**src/rtl/operand_pair_stager.sv**
```systemverilog
// ============================================================================
//  Module      : operand_pair_stager
//  Description : Buffered upstream stage for the 8-bit adder datapath. Accepts
//                16-bit words with a per-word mode bit over valid/ready, holds
//                them in a small FIFO, and presents the head entry as an
//                (a, b) operand pair. Counts delivered pairs.
//  Revision    : 1.0 - initial release
// ============================================================================
`default_nettype none

module operand_pair_stager #(
  parameter int         DEPTH   = 2,
  parameter logic [7:0] CONST_B = 8'h55,
  parameter int         CNT_W   = 16
) (
  input  logic             clk,
  input  logic             rst_n,
  input  logic             in_valid,
  output logic             in_ready,
  input  logic [15:0]      in_data,
  input  logic             in_mode,
  output logic             out_valid,
  input  logic             out_ready,
  output logic [7:0]       out_a,
  output logic [7:0]       out_b,
  output logic [CNT_W-1:0] out_count,
  output logic             full,
  output logic             empty
);

  // Pointer width; DEPTH is a power of two so pointers wrap naturally.
  localparam int         AW        = $clog2(DEPTH);
  localparam logic [AW:0] DEPTH_OCC = DEPTH[AW:0];

  // Each entry carries the mode bit alongside the word: {mode, data}.
  logic [16:0]      mem_q [DEPTH];
  logic [AW-1:0]    wr_ptr_q, wr_ptr_d;
  logic [AW-1:0]    rd_ptr_q, rd_ptr_d;
  logic [AW:0]      occ_q, occ_d;
  logic [CNT_W-1:0] count_q, count_d;
  // Low throughout reset, high from the first cycle after; keeps in_ready
  // deasserted while the stage is held in reset.
  logic             ready_q;

  logic             w_push;
  logic             w_pop;
  logic [16:0]      w_head;

  assign full      = (occ_q == DEPTH_OCC);
  assign empty     = (occ_q == '0);
  assign in_ready  = ready_q & ~full;
  assign out_valid = ~empty;
  assign out_count = count_q;

  assign w_push = in_valid & in_ready;
  assign w_pop  = out_valid & out_ready;
  assign w_head = mem_q[rd_ptr_q];

  // Next-state for pointers, occupancy and delivered-pair counter.
  always_comb begin
    wr_ptr_d = wr_ptr_q;
    rd_ptr_d = rd_ptr_q;
    occ_d    = occ_q;
    count_d  = count_q;
    if (w_push) begin
      wr_ptr_d = wr_ptr_q + AW'(1);
    end
    if (w_pop) begin
      rd_ptr_d = rd_ptr_q + AW'(1);
      count_d  = count_q + CNT_W'(1);
    end
    case ({w_push, w_pop})
      2'b10:   occ_d = occ_q + (AW+1)'(1);
      2'b01:   occ_d = occ_q - (AW+1)'(1);
      default: occ_d = occ_q;
    endcase
  end

  // Control state register with synchronous active-low reset.
  always_ff @(posedge clk) begin
    if (!rst_n) begin
      wr_ptr_q <= '0;
      rd_ptr_q <= '0;
      occ_q    <= '0;
      count_q  <= '0;
      ready_q  <= 1'b0;
    end else begin
      wr_ptr_q <= wr_ptr_d;
      rd_ptr_q <= rd_ptr_d;
      occ_q    <= occ_d;
      count_q  <= count_d;
      ready_q  <= 1'b1;
    end
  end

  // FIFO storage write; contents need no reset since occupancy gates reads.
  always_ff @(posedge clk) begin
    if (rst_n && w_push) begin
      mem_q[wr_ptr_q] <= {in_mode, in_data};
    end
  end

  // Operand mapping from the head entry; zeros when nothing is buffered.
  always_comb begin
    out_a = 8'h00;
    out_b = 8'h00;
    if (!empty) begin
      if (w_head[16]) begin
        out_a = {4'h0, w_head[3:0]};
        out_b = CONST_B;
      end else begin
        out_a = w_head[15:8];
        out_b = w_head[7:0];
      end
    end
  end

endmodule

`default_nettype wire
```
**config.mk**
```make
export PLATFORM = asap7
export DESIGN_NAME = operand_pair_stager
export DESIGN_NICKNAME = d
export VERILOG_FILES = /design/src/rtl/operand_pair_stager.sv
export SDC_FILE = /design/constraint.sdc
export NUM_CORES = 1
export LEC_CHECK = 0
export BUFFER_PORTS_ARGS = -buffer_cell BUFx2_ASAP7_75t_R
export CAP_MARGIN = 20
export CORE_MARGIN = 0.75
export CORE_UTILIZATION = 40
export CORNER = BC
export CTS_BUF_LIST = BUFx8_ASAP7_75t_R BUFx16f_ASAP7_75t_R
export DETAILED_ROUTE_END_ITERATION = 10
export GPL_ROUTABILITY_DRIVEN = 0
export SLEW_MARGIN = 20
export SYNTH_ARGS = -nofsm -noshare
export SYNTH_HDL_FRONTEND = slang
export SYNTH_SLANG_ARGS = --single-unit
```
**constraint.sdc**
```tcl
# times in ps, capacitances in fF
create_clock -name clk -period 250 [get_ports clk]
set_clock_uncertainty 15 [all_clocks]
set_input_delay 50 -clock clk [delete_from_list [all_inputs] [get_ports clk]]
set_output_delay 50 -clock clk [all_outputs]
set_load 0.5 [all_outputs]
```
==> metrics <==
largest net degree at the start of global routing=30; clock transition at the registers of the reported paths=14 ps; crit path kind=register to output port; status=finished, violations left; CP max FO=25; overall die area=136 sq um; Max Root-Sink Buffers=2; Crit path max-delay family=flip-flops; drt pass-1 iters=3; setup ws final=-5.86 ps; Mapped Avg Cell Area=0.123 sq um; non-filler cells, final=460; FF+latch count, synth=56; Hold Path End=mem_q[0][3]$_DFFE_PP_; synth top area cells=DFFHQNx1 40%, AND4x1 8.9%, AO21x1 8.3%; slowest CP cell=DFFHQNx2; Mapped Nets=356; clock sinks=56; Pins Over Slew Limit=0; GRT Util Overall=0.0747; prevailing post-synth register cell=DFFHQNx1; Slew HR=0.639; Worst-Skew Late Latency=38 ps; Worst VDD drop=6.18 mV; failing checks=setup timing; min-delay worst type=input port to register; Iter 0 DRT Violations=97; fin nets=406; I/O pin cnt=57; Power Density=18,600 nW/um^2; Port Buffer Count=56; reg2reg setup slack=42 ps; Lkg Pwr=29.9 nW; share of layout cells above drive strength 1=0.355; vias per inst=6.53; asr flop ratio synth=0; Die W=11.7 microns; Setup violations, final=12; synthesized cell area=41.3 sq um; Hold Path Origin=in_data[3]; synth cell count leaders=59 x INVx1, 56 x DFFHQNx1, 39 x AO21x1; Seq/Total Area, Yosys=0.395; Layout area overhead=16.2%; area fraction of the dominant cell type after synthesis=0.395; FMAX=3910 MHz; Core Box Area=101 sq um; Mapped Cells=335; WP data required=185 ps; Least-Margin Pin Slew=116 ps; most frequent cell after synthesis=INVx1; final worst path period share=1.02; crit path DAT=191 ps; hold path cells=3; Initial Util=0.407; global-route wire length before repair=1.33 mm; DRT antenna net count=0; Placed Cells=449; Buf/Inv on CP=2; total of max-cap violations=0; WL/cell=1.75 microns; crit path cell chain=BUFx6f -> AND2x2 -> AO21x1 -> NOR2x1 -> OA21x2 -> BUFx3; Filler cells=541; H-tree depth=2; Antenna Cells=0; Synthesis Warnings=1; total CTS buffers=5; Fin Setup TNS=-58.2 ps; reg2reg end=out_count[14]$_SDFFE_PN0P_; area occupied by multi-input gates=20.3 sq um; dominant cell type by area after synthesis=DFFHQNx1; Largest stage delay, worst path=51 ps; Die Ht=11.7 microns; final hold vios=0; critical path startpoint category=register; R2R cell count=5; Cell Rows=37; RSZ-0062 raised after global routing=true; wirelength, routed=803 microns; DPL Wire Length=578 microns; crit end category=output port; Yosys cell types=32; via count=3,004; Sequential Area=16.3 sq um; GRT overflow=0; # DRC=0; vias in the first global route=2,935; CTS root buf=BUFx8; CTS tree=done; fin crit period=256 ps; worst r2r src=occ_q[1]$_SDFFE_PN0P_
## area by class of cell
cell class,instances,share of cell area
flip-flops and latches,56,0.340
multi-input cells,194,0.422
inverters,61,0.0571
clock inverters,2,0.00182
repair buffers,67,0.112
clock buffers,6,0.0219
well taps,74,0.0449
## how the worst max path moves through the flow
stage                          start       end  slack [ps]  depth (start not counted)
4_1_cts                     register  out_a[6]          -7                          5
3_3_place_gp                register  out_a[6]          27                          5
2_1_floorplan  occ_q[0]$_SDFFE_PN0P_  out_a[4]          42                          6
6_report                    register  out_a[1]          -6                          6
5_1_grt                     register  out_a[1]         -13                          6
3_5_place_dp                register  out_a[5]          24                          5
## worst min-delay path, delay by kind of cell
kind	cells	cell delay, ps
simple gates	1	12
compound gates	1	12
buf+inv	1	11
## cells in the final DEF, fill, tap and decap left out, drive strengths merged
master and instances:
AND2 19, AND3 9, AND4 36, AND5 5
AO21 42, AO31 1, AOI21 3, AOI211 1
AOI221 1, BUF 73, DFFHQN 56, INV 63
NAND2 16, NAND3 2, NOR2 6, OA21 15
OA211 12, OA31 1, OAI21 3, OR3 4
OR4 10, OR5 3, XNOR2 4, XOR2 1
## kinds of logic after synthesis
group	share of synthesized area
AOI/OAI and AO/OA	0.198
xor gates and xnor gates	0.0194
buffers and inverters	0.117
DFF	0.395
and+or+nand+nor	0.270
## flip-flops by register name, indices dropped and copies added, names as in the netlist, named ones only
signal	cells
mem_q	34
out_count	16
occ_q	2
rd_ptr_q	1
ready_q	1
wr_ptr_q	1
## through the flow
stage               cell area (sq um)  setup slack, ps  utilization  power [mW]  hold slack, ps
floorplan                        41.3             42.1            -       0.642            20.5
global placement                 46.3             27.4        0.456       0.675            21.8
detailed placement               46.3             24.1        0.456       0.676            21.7
CTS                              47.9            -6.75        0.472       0.896            19.8
global route                     48.0            -13.2        0.474       0.923            18.9
finish                           48.0            -5.86        0.474       0.896            20.4
## where the power goes
part | internal, mW | leakage [nW] | switching (mW) | total (mW)
Clock | 0.111 | 0.946 | 0.108 | 0.219
Sequential | 0.432 | 9.01 | 0.0298 | 0.462
Combinational | 0.114 | 19.9 | 0.100 | 0.214
## per-layer routing
metal / routed length, microns / up-vias / GRT usage
M4: 65 / 29 / 0.0275
M1: - / 1244 / -
M3: 360 / 141 / 0.140
M5: 22 / 0 / 0.0196
M2: 354 / 1590 / 0.179
M6: 0 / 0 / 0
M7: 0 / - / 0
## timing repair
| item | 4_1_cts | 5_1_grt |
|---|---|---|
| setup endpoints to repair | 12 | 12 |
| gates resized for setup | 15 | 3 |
| setup buffers | 2 | 1 |
| endpoints found under the hold margin | 0 | 0 |
| hold buffers | 0 | 0 |
| pin swaps | 2 | 2 |
Note: power is estimated with default switching activity, not from simulation.
